===== config.mk =====
export PLATFORM = ihp-sg13g2
export DESIGN_NAME = decodificador_hamming
export DESIGN_NICKNAME = d
export VERILOG_FILES = /design/src/rtl/decodificador_hamming_pkg.sv /design/src/rtl/hamming_sindrome.sv /design/src/rtl/decodificador_hamming.sv
export SDC_FILE = /design/constraint.sdc
export NUM_CORES = 1
export LEC_CHECK = 0
export ABC_AREA = 1
export BUFFER_PORTS_ARGS = -buffer_cell sg13g2_buf_2
export CORE_ASPECT_RATIO = 2
export CORE_MARGIN = 25
export CORE_UTILIZATION = 28
export CTS_CLUSTER_DIAMETER = 200
export DETAILED_ROUTE_END_ITERATION = 12
export GPL_ROUTABILITY_DRIVEN = 0
export PLACE_DENSITY_LB_ADDON = 0.25
export RECOVER_POWER = 100
export SETUP_SLACK_MARGIN = 0.15
export SYNTH_ARGS = -nofsm -noshare
export SYNTH_HDL_FRONTEND = slang
export SYNTH_SLANG_ARGS = --single-unit

===== constraint.sdc =====
create_clock -name clk -period 3 [get_ports clk]
set_input_delay 0.45 -clock clk [delete_from_list [all_inputs] [get_ports clk]]
set_output_delay 0.45 -clock clk [all_outputs]
set_load 0.02 [all_outputs]

===== src/rtl/decodificador_hamming_pkg.sv =====
// Shared Hamming(15,11) constants: codeword/data/syndrome widths, the data-bit
// position map, and the output word bundle used by the decoder pipeline.
package decodificador_hamming_pkg;

    localparam int CW_W   = 15;
    localparam int DATA_W = 11;
    localparam int SIND_W = 4;

    typedef logic [SIND_W-1:0] idx_t;

    // Codeword indices that carry data, ascending; entry k feeds dado[k].
    localparam idx_t DATA_IDX [DATA_W] = '{
        4'd2, 4'd4, 4'd5, 4'd6, 4'd8, 4'd9, 4'd10, 4'd11, 4'd12, 4'd13, 4'd14
    };

    typedef struct packed {
        logic [DATA_W-1:0] dado;
        logic [SIND_W-1:0] sindrome;
        logic              corrigido;
    } saida_t;

    function automatic logic [DATA_W-1:0] extrai_dado(input logic [CW_W-1:0] cw);
        logic [DATA_W-1:0] d;
        d = '0;
        for (int k = 0; k < DATA_W; k++) begin
            d[k] = cw[DATA_IDX[k]];
        end
        return d;
    endfunction

endpackage


===== src/rtl/hamming_sindrome.sv =====
// Combinational Hamming(15,11) syndrome generator and single-bit corrector.
// The syndrome side serves the incoming word; the corrector side serves stage 1.
module hamming_sindrome
    import decodificador_hamming_pkg::*;
(
    input  logic [CW_W-1:0]   palavra,
    output logic [SIND_W-1:0] sindrome,
    input  logic [CW_W-1:0]   palavra_reg,
    input  logic [SIND_W-1:0] sind_reg,
    output logic [CW_W-1:0]   corrigida
);

    logic [CW_W-1:0] mascara;

    // Syndrome is the XOR of the 1-based positions of every set bit.
    always_comb begin
        sindrome = '0;
        for (int i = 0; i < CW_W; i++) begin
            if (palavra[i]) begin
                sindrome = sindrome ^ SIND_W'(i + 1);
            end
        end
    end

    always_comb begin
        mascara = '0;
        if (sind_reg != '0) begin
            mascara[sind_reg - 4'd1] = 1'b1;
        end
    end

    assign corrigida = palavra_reg ^ mascara;

endmodule


===== src/rtl/decodificador_hamming.sv =====
// Two-stage Hamming(15,11) decoder with valid/ready on both sides and a
// saturating count of corrected words delivered downstream.
module decodificador_hamming
    import decodificador_hamming_pkg::*;
#(
    parameter int CONT_W = 16
) (
    input  logic              clk,
    input  logic              rst,
    input  logic [CW_W-1:0]   entrada,
    input  logic              in_valid,
    output logic              in_ready,
    output logic [DATA_W-1:0] dado,
    output logic [SIND_W-1:0] sindrome,
    output logic              corrigido,
    output logic              out_valid,
    input  logic              out_ready,
    input  logic              limpa_cont,
    output logic [CONT_W-1:0] cont_erros
);

    // Handshake: a word moves on a rising edge where valid and ready are both
    // high; the producer keeps valid and data steady until that edge.
    logic              s1_valid;
    logic [CW_W-1:0]   s1_palavra;
    logic [SIND_W-1:0] s1_sind;
    logic [SIND_W-1:0] sind_entrada;
    logic [CW_W-1:0]   s1_corrigida;
    logic              s2_load;

    hamming_sindrome u_sindrome (
        .palavra     (entrada),
        .sindrome    (sind_entrada),
        .palavra_reg (s1_palavra),
        .sind_reg    (s1_sind),
        .corrigida   (s1_corrigida)
    );

    assign s2_load  = !out_valid || out_ready;
    assign in_ready = !s1_valid || s2_load;

    always_ff @(posedge clk or posedge rst) begin
        if (rst) begin
            s1_valid   <= 1'b0;
            s1_palavra <= '0;
            s1_sind    <= '0;
            out_valid  <= 1'b0;
            dado       <= '0;
            sindrome   <= '0;
            corrigido  <= 1'b0;
        end else begin
            if (s2_load) begin
                out_valid <= s1_valid;
                if (s1_valid) begin
                    dado      <= extrai_dado(s1_corrigida);
                    sindrome  <= s1_sind;
                    corrigido <= (s1_sind != '0);
                end
            end
            // When in_ready is high stage 1 is either empty or draining this edge.
            if (in_ready) begin
                s1_valid <= in_valid;
                if (in_valid) begin
                    s1_palavra <= entrada;
                    s1_sind    <= sind_entrada;
                end
            end
        end
    end

    always_ff @(posedge clk or posedge rst) begin
        if (rst) begin
            cont_erros <= '0;
        end else if (limpa_cont) begin
            cont_erros <= '0;
        end else if (out_valid && out_ready && corrigido && (cont_erros != '1)) begin
            cont_erros <= cont_erros + 1'b1;
        end
    end

endmodule


Word-level counts from Yosys, hierarchy flattened
Index checks and enable logic that the tools add are counted.
- register bits after elaboration: 53
- input bits: 20
- output and inout bits: 34
- word-level logic and storage cells: 60
- add/subtract/negate cells: 2
- order comparisons: 2
- equality and inequality tests: 1
- mux-type cells: 20
- bitwise logic cells: 15
- reductions and logical operators: 12
- operators by type and width (cell ; count):
    $mux W16 ; 2
    $mux W4 ; 8
    $add A16 B1 Y16 const B ; 1
    $ne A16 B16 Y1 const B ; 1
    $mux W15 ; 1
    $xor A15 B15 Y15 ; 1
    $mux W3 ; 4
    $not A2 Y2 ; 6
    $not A3 Y3 ; 4
    $lt A4 B5 Y1 const B ; 1
    $demux W1 S4 ; 1
    $ge A4 B1 Y1 const B ; 1
    $logic_and A1 B1 Y1 ; 4
    $mux W2 ; 2
    $not A4 Y4 ; 1
    $reduce_and A2 Y1 ; 2
    $reduce_bool A4 Y1 ; 1
    $sub A4 B1 Y4 const B ; 1
    $not A1 Y1 const A ; 3
    $logic_not A1 Y1 ; 2
    $logic_or A1 B1 Y1 ; 2
    $mux W1 ; 2
    $reduce_bool A2 Y1 ; 1

Depth between registers and ports, before layout
Gate-level depths: netlist of the first run.
- depth in word-level cells: 26
- gate-level depth with buffers: 12
- depth with buffers taken out: 12

Hierarchy
Synthesis of the first run repeated with hierarchy kept, for this count alone.
- cells, all modules: 314
- area total of the unflattened synthesis: 5211.0 um^2
- by module, submodules not included (module ; times used ; cells an instance ; area each (um^2) ; seq. area each (um^2)):
    decodificador_hamming ; 1 ; 226 ; 4245.7 ; 2596.4
    hamming_sindrome ; 1 ; 88 ; 965.3 ; 0.0

Worst setup path before layout of the first run
OpenSTA, ideal clock, no wires.
- path kind: reg2reg
- start: register cont_erros[0]
- end: register cont_erros[14]
- setup time: 0.119 ns
- arrival: 1.556 ns
- data required time: 2.881 ns
- setup slack: 1.325 ns
- stages on the path, launching flop included: 13
- buffers on the path: 1
- period minus slack after synthesis: 1.675 ns
- cell sequence: dfrbpq_1 -> nand2_2 -> nor3_2 -> nand4_1 -> nor3_2 -> nand4_1 -> nor3_2 -> nand3_1 -> nand2_2 -> nand2_2 -> buf_4 -> nand2_1 -> nand2_1
- word-level cells in the longest chain between the ends: 3
- elaborated cells between the ends (all ways): 6
- those cells by class: add/sub: 1; eq/ne: 1; mux: 2; reduce/logical: 2
- RTL lines (what ; line ; source):
    start, declared ; decodificador_hamming.sv:19 ; output logic [CONT_W-1:0] cont_erros
    start signal, assigned ; decodificador_hamming.sv:77 ; cont_erros <= cont_erros + 1'b1;
    $add A16 B1 Y16 / $ne A16 B16 Y1 (equally long branches) ; decodificador_hamming.sv:77, decodificador_hamming.sv:76 ;
    $mux W16 / $logic_and A1 B1 Y1 (equally long branches) ; decodificador_hamming.sv:76 ; end else if (out_valid && out_ready && corrigido && (cont_erros != '1)) begin
    $mux W16 / $reduce_bool A2 Y1 (equally long branches) ; -- ;
Several ways; a longest one is shown, not always the timed one. The select of a mux whose other input is x is not followed.
A chain may end at the register's enable or synchronous reset.

Final worst setup path of the first run
- start: register cont_erros[0]
- end: register cont_erros[0]
The elaborated chain is that of the path after synthesis.

==> reports/results.md, run 1 <==
| Step | Quantity | This run |
| --- | --- | --- |
| status | Outcome | finished clean |
| floorplan | # rows | 47 |
| setup path | Data required, critical path | 3060 ps |
| setup path | Master of the slowest instance on the critical path | nor3_1 |
| flow run | Reported max-cap violation count | 0 |
| detailed routing | Total vias in the final route | 2,104 |
| placement | Detailed Place HPWL | 7840 um |
| yosys | Yosys Warn Count | 1 |
| final layout | Filler-free cell count of the finished design | 376 |
| timing | Final setup violating endpoints | 0 |
| setup path | Critical path endpoint category | flop |
| floorplan | Vertical die dimension | 233 um |
| timing | Number of pins with negative max-slew slack in the final report | 0 |
| global routing | Wire length of the first global-routing pass | 14,500 um |
| detailed routing | Average routed wire per standard cell | 25.3 um |
| detailed routing | DRC violation total after the first TritonRoute iteration | 80 |
| yosys | Yosys reg bits | 49 |
| floorplan | Horizontal die dimension | 141 um |
| power | Leakage component of the power | 684 nW |
| power | Relative contribution of the clock network to total power | 0.212 |
| clock network | Number of sinks on the clock net | 49 |
| floorplan | Starting density of the core | 0.290 |
| floorplan | CORE AREA | 16,100 sq um |
| placement | Port bufs | 53 |
| timing | Worst hold margin | 287 ps |
| clock network | Clock transition at the registers of the reported paths | 30 ps |
| detailed routing | DR vias/cell | 5.60 |
| setup path | Top Family by Delay on Critical Path | simple AND/OR/NAND/NOR gates |
| setup path | Buffers & Inverters on Critical Path | 2 |
| power | Largest voltage drop on the vdd net | 2800 uV |
| yosys | Share of the synthesized area in the top cell type | 0.513 |
| final layout | Number of fill cells in the layout | 1,096 |
| floorplan | Tap Count | 0 |
| clock network | Clock tree from TritonCTS | built |
| power | Relative contribution of sequential cells to total power | 0.595 |
| power | Internal Pwr Total | 1.41 mW |
| yosys | Cells taking the most area after synthesis | dfrbpq_1 51%, xnor2_1 9.0%, nand2_1 8.7% |
| power | Part of the total power dissipated in combinational logic | 0.192 |
| timing | Maximum operating frequency | 434 MHz |
| yosys | Share of the yosys chip area belonging to registers | 0.513 |
| yosys | Post-synthesis cell type count | 20 |
| power | Sw Share | 0.242 |
| placement | Worst setup timing slack at the placement stage | 863 ps |
| global routing | Initial antenna violation count | 0 |
| timing | Worst slew margin relative to its limit | 0.898 |
| yosys | Number of nets in the synthesized netlist | 316 |
| final layout | Layout overhead on the synthesized area | 15.3% |
| clock network | Cell at the root of the clock tree | buf_8 |
| setup path | Type of the worst setup path | reg2reg |
| timing | Worst clock skew | 2.96 ps |
| placement | Number of placed instances, taps included | 360 |
| yosys | Mean Syn Cell Area | 15.8 sq um |
| global routing | Largest net degree at the start of global routing | 9 |
| global routing | Vias in the first global route | 2,066 |
| detailed routing | Length of the first detailed-routing pass in iterations | 4 |
| power | Switching power | 450 uW |
| timing | Final hold violation count | 0 |
| clock network | Worst skew pair latency | 170 ps |
| final layout | Net count reported at finish | 391 |
| clock network | Bufs on Longest Clock Path | 2 |
| yosys | Synthesized instance count | 296 |
| setup path | Critical path arrival | 2360 ps |
| yosys | Cell area after technology mapping | 4680 sq um |
| timing | Post-route fraction of the period consumed by the critical path | 0.768 |
| detailed routing | Detailed-route DRC error count | 0 |
| timing | Sum Neg Setup Slack | 0 ps |
| power | PwrDens | 345 nW/um^2 |
| timing | PnR worst setup slack | 695 ps |
| final layout | Proportion of layout cells with a drive suffix above 1 | 0.0771 |
| yosys | Cell type contributing the most total cell area after synthesis | dfrbpq_1 |
| clock network | CTS resizes | 0 |
| setup path | Crit path largest cell delay | 260 ps |
| timing | Max-fanout violation count | 0 |
| clock network | Clock H-tree levels | 3 |
| setup path | Cell breakdown of the critical path | nand2_1 > nor3_2 > nand4_1 > nor3_1 > nand4_1 > nor3_1 > nand3_1 > nand2_2 > buf_1 > buf_1 > nand3_1 > nand2_1 |
| global routing | Gr usage total | 0.0416 |
| timing | Setup repair after global routing missed its margin | no |
| worst hold path | Type of the tightest min-delay check | reg2reg |
| floorplan | Total Die Area | 32,900 sq um |
| setup path | Top fanout value on the critical path | 8 |
| timing | Final Critical Period | 2310 ps |
| timing | Worst-margin pin slew | 256 ps |
| setup path | Startpoint type of the worst setup path | flop |
| clock network | CTS buffer count | 9 |
| detailed routing | Post-route ant nets | 0 |
| floorplan | IO Count | 54 |
| clock network | Number of hold buffers added after cts | 0 |
| detailed routing | Final Routed Wirelength | 9520 um |
| global routing | Gr ovfl total | 0 |
| final layout | Antenna cells | 0 |
| clock network | Post-CTS setup buffer count | 0 |
## per-stage QoR
step	power [mW]	cell area (sq um)	util
5_1_grt	1.96	5390	0.335
3_3_place_gp	1.50	5230	0.324
3_5_place_dp	1.51	5230	0.324
4_1_cts	1.91	5480	0.340
2_1_floorplan	1.35	4680	-
6_report	1.86	5390	0.335
## synth_stat cells
cell / number
nor2_1: 24
inv_1: 28
o21ai_1: 21
a21oi_1: 11
nor3_1: 13
nand2_2: 3
and3_1: 1
xnor2_1: 29
nor2b_1: 1
buf_2: 1
nand2_1: 56
nand3_1: 17
nand4_1: 14
buf_1: 11
mux2_1: 5
xor2_1: 6
buf_4: 1
nor4_1: 2
dfrbpq_1: 49
nor3_2: 3
## worst register-to-register path, stage by stage (launching register included)
cell and delay [ps]:
dfrbpq_1 240, nand2_1 130, nor3_2 160, nand4_1 210, nor3_1 260, nand4_1 240, nor3_1 220, nand3_1 160
nand2_2 50, buf_1 160, buf_1 200, nand3_1 110, nand2_1 40
## registers in the layout (all words and copies together), names as in the netlist
name and flops:
s1_palavra 11, cont_erros 16, out_valid 1, dado 11, sindrome 4, s1_valid 1, s1_sind 4, corrigido 1
## cell usage in the layout, fill, tap and decap left out, drive strengths merged
| cell type | netlist | layout |
|---|---|---|
| mux2 | 5 | 5 |
| nand2 | 59 | 59 |
| nand4 | 14 | 14 |
| a21oi | 11 | 11 |
| xnor2 | 29 | 29 |
| buf | 13 | 86 |
| nand3 | 17 | 17 |
| nor3 | 16 | 16 |
| o21ai | 21 | 21 |
| xor2 | 6 | 6 |
| dfrbpq | 49 | 49 |
| nor2b | 1 | 1 |
| nor4 | 2 | 2 |
| and3 | 1 | 1 |
| nor2 | 24 | 24 |
| inv | 28 | 35 |
## power groups by stage
stage | clock network (mW) | logic, mW | registers, mW
after floorplan | 0 | 0.194 | 1.15
after CTS | 0.409 | 0.389 | 1.11
after global routing | 0.433 | 0.404 | 1.12
after detailed placement | 0 | 0.387 | 1.12
after global placement | 0 | 0.382 | 1.12
final | 0.395 | 0.357 | 1.11
## logic make-up after synthesis
logic type,after synthesis,share of synthesized area
AND/OR/NAND/NOR,134,0.242
flip-flops,49,0.513
buffers and inverters,41,0.0547
XOR/XNOR,35,0.109
AO/OA/AOI/OAI,32,0.0621
multiplexers,5,0.0194
## path summary, 6_finish.rpt
check,startpoint,end,slack (ps),cells past startpoint
min reg2reg,dado[5],dado[5],290,2
min in group asynchronous,rst,cont_erros[13],640,2
min,dado[5],dado[5],290,2
max,cont_erros[0],cont_erros[0],690,12
max in group asynchronous,rst,corrigido,1590,5
max reg2reg,cont_erros[0],cont_erros[0],690,12
## final cells by class
cell class	instances	area [sq um]	area share
clock buffer	9	212	0.0394
timing repair buffer	77	591	0.110
multi-input combinational	206	2000	0.370
clock inverter	7	38.1	0.00707
inverter	28	152	0.0283
sequential	49	2400	0.445
## metal layers
layer,up-vias,GRT usage,wire length (um)
Metal5,-,0,0
Metal4,0,0,138
Metal3,26,0.0615,4120
Metal2,914,0.110,5250
Metal1,1164,-,-
(Power assumes the default switching activity.)
==> inputs of run 2 (changes only) <==
clock period = 2 ns   (was 3 ns; I/O delays follow)
==> run 2 against run 1 <==
Core utilization increased by 0.80 points. Register-to-register slack got worse by 470 ps. Fmax increased by 30%. Largest power group unchanged. Highest routed layer unchanged.
==> reports/results.md, run 2 (same netlist as run 1, synthesis figures left out) <==
| Step | Quantity | This run |
| --- | --- | --- |
| status | Outcome | finished clean |
| clock network | Clock H-tree levels | 3 |
| timing | Worst slew margin relative to its limit | 0.912 |
| global routing | Gr ovfl total | 0 |
| detailed routing | Total vias in the final route | 2,184 |
| power | Overall Power | 2.82 mW |
| global routing | Initial antenna violation count | 0 |
| placement | Detailed Place HPWL | 7990 um |
| floorplan | Horizontal die dimension | 141 um |
| final layout | Biggest registers after layout | cont_erros x16, dado x11, s1_palavra x11 |
| final layout | Proportion of layout cells with a drive suffix above 1 | 0.103 |
| final layout | Layout overhead on the synthesized area | 18.1% |
| detailed routing | Length of the first detailed-routing pass in iterations | 4 |
| clock network | Bufs on Longest Clock Path | 2 |
| floorplan | IO Count | 54 |
| timing | Maximum operating frequency | 562 MHz |
| final layout | Most common library cell in the layout ignoring fill and taps | buf_1 |
| power | Relative contribution of sequential cells to total power | 0.591 |
| setup path | Critical path arrival | 1840 ps |
| flow run | Reported max-cap violation count | 0 |
| clock network | Cell at the root of the clock tree | buf_8 |
| floorplan | Starting density of the core | 0.290 |
| timing | Worst-margin pin slew | 219 ps |
| timing | Final Critical Period | 1780 ps |
| final layout | Number of fill cells in the layout | 1,074 |
| timing | Final hold violation count | 0 |
| detailed routing | DR vias/cell | 5.61 |
| detailed routing | Detailed-route DRC error count | 0 |
| clock network | Number of hold buffers added after cts | 0 |
| timing | Number of pins with negative max-slew slack in the final report | 0 |
| detailed routing | DRC violation total after the first TritonRoute iteration | 157 |
| placement | Port bufs | 53 |
| detailed routing | Final Routed Wirelength | 9880 um |
| final layout | Antenna cells | 0 |
| clock network | Number of sinks on the clock net | 49 |
| final layout | Most frequent cells in the layout | 66 x buf_1, 56 x nand2_1, 47 x dfrbpq_1 |
| final layout | Register name with the most flops | cont_erros |
| timing | Setup repair after global routing missed its margin | no |
| setup path | Startpoint type of the worst setup path | flop |
| floorplan | Total Die Area | 32,900 sq um |
| power | Part of the total power dissipated in combinational logic | 0.194 |
| timing | Max-fanout violation count | 0 |
| global routing | Wire length of the first global-routing pass | 14,900 um |
| timing | Sum Neg Setup Slack | 0 ps |
| setup path | Type of the worst setup path | reg2reg |
| timing | Worst clock skew | 4.53 ps |
| power | Leakage component of the power | 681 nW |
| power | PwrDens | 510 nW/um^2 |
| clock network | Clock tree from TritonCTS | built |
| clock network | Clock transition at the registers of the reported paths | 30 ps |
| setup path | Top fanout value on the critical path | 7 |
| timing | Final setup violating endpoints | 0 |
| power | Internal Pwr Total | 2.12 mW |
| floorplan | CORE AREA | 16,100 sq um |
| clock network | Worst skew pair latency | 180 ps |
| floorplan | Vertical die dimension | 233 um |
| power | Largest voltage drop on the vdd net | 9230 uV |
| global routing | Largest net degree at the start of global routing | 9 |
| power | Relative contribution of the clock network to total power | 0.214 |
| final layout | Flip-flop count of the largest register after layout | 16 |
| timing | Post-route fraction of the period consumed by the critical path | 0.890 |
| detailed routing | Average routed wire per standard cell | 25.4 um |
| global routing | Vias in the first global route | 2,164 |
| worst hold path | Type of the tightest min-delay check | reg2reg |
| floorplan | Tap Count | 0 |
| detailed routing | Post-route ant nets | 0 |
| global routing | Gr usage total | 0.0433 |
| setup path | Critical path endpoint category | flop |
| final layout | Net count reported at finish | 404 |
| floorplan | # rows | 47 |
| power | Sw Share | 0.246 |
| setup path | Data required, critical path | 2060 ps |
| power | Switching power | 694 uW |
| clock network | CTS buffer count | 9 |
[run 2: worst max-delay path: stages (launching register included)]
cell and delay [ps]:
dfrbpq_2 220, nand2_2 80, nor3_2 110, nand4_1 110, buf_2 120, nor3_2 140, nand4_1 160, nor3_1 200
nand3_1 170, nand2_2 90, nand2_2 60, buf_2 110, nand2_1 40, nand2_1 50
[run 2: path summary, 6_finish.rpt]
check / depth (start not counted) / from / slack (ps) / to
hold / removal: 2 / sindrome[1] / 290 / sindrome[1]
max in group asynchronous: 4 / rst / 990 / s1_sind[2]
setup / recovery: 13 / cont_erros[0] / 220 / cont_erros[14]
hold reg to reg: 2 / sindrome[1] / 290 / sindrome[1]
min in group asynchronous: 2 / rst / 500 / cont_erros[13]
setup reg to reg: 13 / cont_erros[0] / 220 / cont_erros[14]
[run 2: power by group through the flow]
stage | clock network [mW] | registers (mW) | logic [mW]
4_1_cts | 0.623 | 1.67 | 0.586
3_3_place_gp | 0 | 1.68 | 0.577
6_report | 0.603 | 1.67 | 0.548
5_1_grt | 0.660 | 1.68 | 0.615
2_1_floorplan | 0 | 1.73 | 0.291
3_5_place_dp | 0 | 1.68 | 0.583
[run 2: routing by layer]
metal / vias to the layer above / GRT usage / wire, um
Metal2: 957 / 0.115 / 5550
Metal3: 41 / 0.0637 / 4130
Metal5: - / 0 / 0
Metal1: 1186 / - / -
Metal4: 0 / 0 / 202
[run 2: what timing repair did]
item                       4_1_cts  5_1_grt
gates resized for setup          0        7
setup endpoints to repair        1       15
pin swaps                        1        6
setup buffers                    1        8
[run 2: metrics by stage]
stage	util	instances	hold slack (ps)	instance area [sq um]	setup WS, ps
after floorplan	-	296	281	4680	325
final	0.343	389	290	5520	220
after detailed placement	0.326	364	282	5260	153
after global placement	0.326	364	280	5260	225
after global routing	0.343	389	281	5520	62.7
after CTS	0.342	381	286	5510	171
[run 2: layout make-up]
cell class,instances,area (sq um),area share
Clock buffer,9,212,0.0384
Clock inverter,7,38.1,0.00690
Inverter,28,152,0.0276
Multi-Input combinational cell,206,2010,0.364
Sequential cell,49,2400,0.435
Timing Repair Buffer,90,702,0.127
==> inputs of run 3 (changes only) <==
SYNTH_HIERARCHICAL = 1   (was default)
==> run 3 against run 2 <==
Count of clock-buffer cells in the layout unchanged. Global-route usage decreased by 0.14 points. Clock power down 0.8%. Core utilization up 0.27 points. Sequential share of layout area decreased by 1.9 points. Critical path depth unchanged. Synthesized cell count increased by 0.68%. Register-to-register slack got worse by 60 ps. Die area grew 2.6%. Clock skew fell by 1.4 ps. Via count down 2.8%. Hold slack lost 2.6 ps.
==> reports/results.md, run 3 <==
| Step | Quantity | This run |
| --- | --- | --- |
| status | Outcome | finished clean |
| timing | Setup repair after global routing missed its margin | yes |
| floorplan | # rows | 48 |
| detailed routing | Detailed-route DRC error count | 0 |
| placement | Detailed Place HPWL | 8190 um |
| final layout | Flip-flop count of the largest register after layout | 16 |
| timing | Post-route fraction of the period consumed by the critical path | 0.919 |
| global routing | Largest net degree at the start of global routing | 9 |
| setup path | Master of the slowest instance on the critical path | dfrbpq_2 |
| detailed routing | Final Routed Wirelength | 10,100 um |
| floorplan | CORE AREA | 16,700 sq um |
| clock network | Clock tree from TritonCTS | built |
| timing | Worst clock skew | 3.15 ps |
| yosys | Number of nets in the synthesized netlist | 318 |
| timing | Max-fanout violation count | 0 |
| floorplan | Total Die Area | 33,800 sq um |
| timing | Worst slew margin relative to its limit | 0.898 |
| global routing | Initial antenna violation count | 0 |
| global routing | Wire length of the first global-routing pass | 14,800 um |
| clock network | CTS buffer count | 9 |
| timing | Final Critical Period | 1840 ps |
| final layout | Number of fill cells in the layout | 1,134 |
| timing | Maximum operating frequency | 544 MHz |
| final layout | Most common library cell in the layout ignoring fill and taps | buf_1 |
| setup path | Critical path arrival | 1900 ps |
| clock network | Number of hold buffers added after cts | 0 |
| detailed routing | Average routed wire per standard cell | 25.8 um |
| setup path | Crit path largest cell delay | 210 ps |
| yosys | Mean Syn Cell Area | 16.3 sq um |
| yosys | Synthesized instance count | 298 |
| clock network | Number of sinks on the clock net | 49 |
| setup path | Top Family by Delay on Critical Path | simple AND/OR/NAND/NOR gates |
| placement | Port bufs | 53 |
| floorplan | Starting density of the core | 0.290 |
| floorplan | IO Count | 54 |
| setup path | Top fanout value on the critical path | 8 |
| clock network | Cell at the root of the clock tree | buf_8 |
| final layout | Layout overhead on the synthesized area | 19.2% |
| timing | Number of pins with negative max-slew slack in the final report | 0 |
| setup path | Type of the worst setup path | reg2reg |
| detailed routing | Length of the first detailed-routing pass in iterations | 4 |
| final layout | Register name with the most flops | cont_erros |
| setup path | Startpoint type of the worst setup path | flop |
| timing | Final hold violation count | 0 |
| clock network | Clock transition at the registers of the reported paths | 30 ps |
| placement | Area after DPL | 5400 sq um |
| setup path | Critical path endpoint category | flop |
| clock network | Bufs on Longest Clock Path | 2 |
| timing | Worst-margin pin slew | 257 ps |
| timing | Worst hold margin | 287 ps |
| floorplan | Vertical die dimension | 236 um |
| flow run | Reported max-cap violation count | 0 |
| final layout | Most frequent cells in the layout | 67 x buf_1, 47 x dfrbpq_1, 39 x inv_1 |
| timing | Final setup violating endpoints | 0 |
| power | Largest voltage drop on the vdd net | 5710 uV |
| power | Leakage component of the power | 701 nW |
| yosys | Yosys Warn Count | 4 |
| floorplan | Horizontal die dimension | 143 um |
| final layout | Antenna cells | 0 |
| floorplan | Tap Count | 0 |
| setup path | Worst path most repeated cell | nand2_2 |
| final layout | Proportion of layout cells with a drive suffix above 1 | 0.173 |
| global routing | Vias in the first global route | 2,081 |
| global routing | Gr ovfl total | 0 |
| setup path | Data required, critical path | 2060 ps |
| final layout | Biggest registers after layout | cont_erros x16, dado x11, s1_palavra x11 |
| final layout | Area of all placed cells without fillers | 5770 sq um |
| setup path | Cell breakdown of the critical path | nand2_2 > nor3_2 > nand4_1 > buf_2 > nor3_2 > nand4_1 > nor3_1 > nand3_1 > nand2_2 > nand2_2 > buf_8 > nand2_1 > nand2_1 |
| detailed routing | Post-route ant nets | 0 |
| detailed routing | Total vias in the final route | 2,123 |
| final layout | Net count reported at finish | 408 |
| detailed routing | DR vias/cell | 5.40 |
| global routing | Gr usage total | 0.0419 |
| detailed routing | DRC violation total after the first TritonRoute iteration | 126 |
| clock network | Clock H-tree levels | 3 |
| power | PwrDens | 501 nW/um^2 |
| timing | Sum Neg Setup Slack | 0 ps |
| worst hold path | Type of the tightest min-delay check | in2reg |
| clock network | Worst skew pair latency | 180 ps |
| setup path | Buffers & Inverters on Critical Path | 2 |
| yosys | Cell area after technology mapping | 4840 sq um |
[run 3: area by class of cell]
cell class | count | area (sq um) | area share
sequential | 49 | 2400 | 0.416
multi-input combinational | 202 | 2170 | 0.375
timing repair buffer | 91 | 753 | 0.130
clock buffer | 9 | 212 | 0.0368
inverter | 35 | 200 | 0.0346
clock inverter | 7 | 38.1 | 0.00660
[run 3: repair_timing]
action	in CTS	in global routing
resized for setup	0	24
endpoints found under the setup margin	0	16
setup buffers	0	12
[run 3: through the flow]
| stage | worst slack (ps) | power (mW) | std cells | util |
|---|---|---|---|---|
| 2_1_floorplan | 333 | 2.10 | 298 | - |
| 6_report | 163 | 2.89 | 393 | 0.345 |
| 3_5_place_dp | 198 | 2.34 | 365 | 0.323 |
| 3_3_place_gp | 256 | 2.33 | 365 | 0.323 |
| 5_1_grt | 36.5 | 3.04 | 393 | 0.345 |
| 4_1_cts | 184 | 2.94 | 381 | 0.338 |
[run 3: worst paths after layout]
path                          startpoint        endpoint  slack, ps  cells past startpoint
hold / removal                limpa_cont  cont_erros[15]        290                      2
hold reg to reg              sindrome[2]     sindrome[2]        290                      2
max in group asynchronous            rst  cont_erros[12]       1090                      4
setup / recovery           cont_erros[1]   cont_erros[5]        160                     13
min in group asynchronous            rst         dado[1]        350                      2
setup reg to reg           cont_erros[1]   cont_erros[5]        160                     13
[run 3: per-layer routing]
metal,routed length [um],share of wire,track usage
Metal3,3950,0.39,0.0569
Metal2,6020,0.59,0.117
Metal4,152,0.015,0
Metal5,0,0,0
[run 3: worst register-to-register path: stages (launching register included)]
cell      delay (ps)
dfrbpq_2         210
nand2_2           70
nor3_2           140
nand4_1          120
buf_2            120
nor3_2           140
nand4_1          200
nor3_1           200
nand3_1          160
nand2_2           90
nand2_2          100
buf_8            110
nand2_1           40
nand2_1           40
[run 3: power breakdown]
| part | total (mW) | switching [mW] | internal (mW) |
|---|---|---|---|
| registers | 1.69 | 0.0873 | 1.60 |
| clock network | 0.598 | 0.256 | 0.342 |
| logic | 0.604 | 0.348 | 0.256 |
| total | 2.89 | 0.691 | 2.20 |
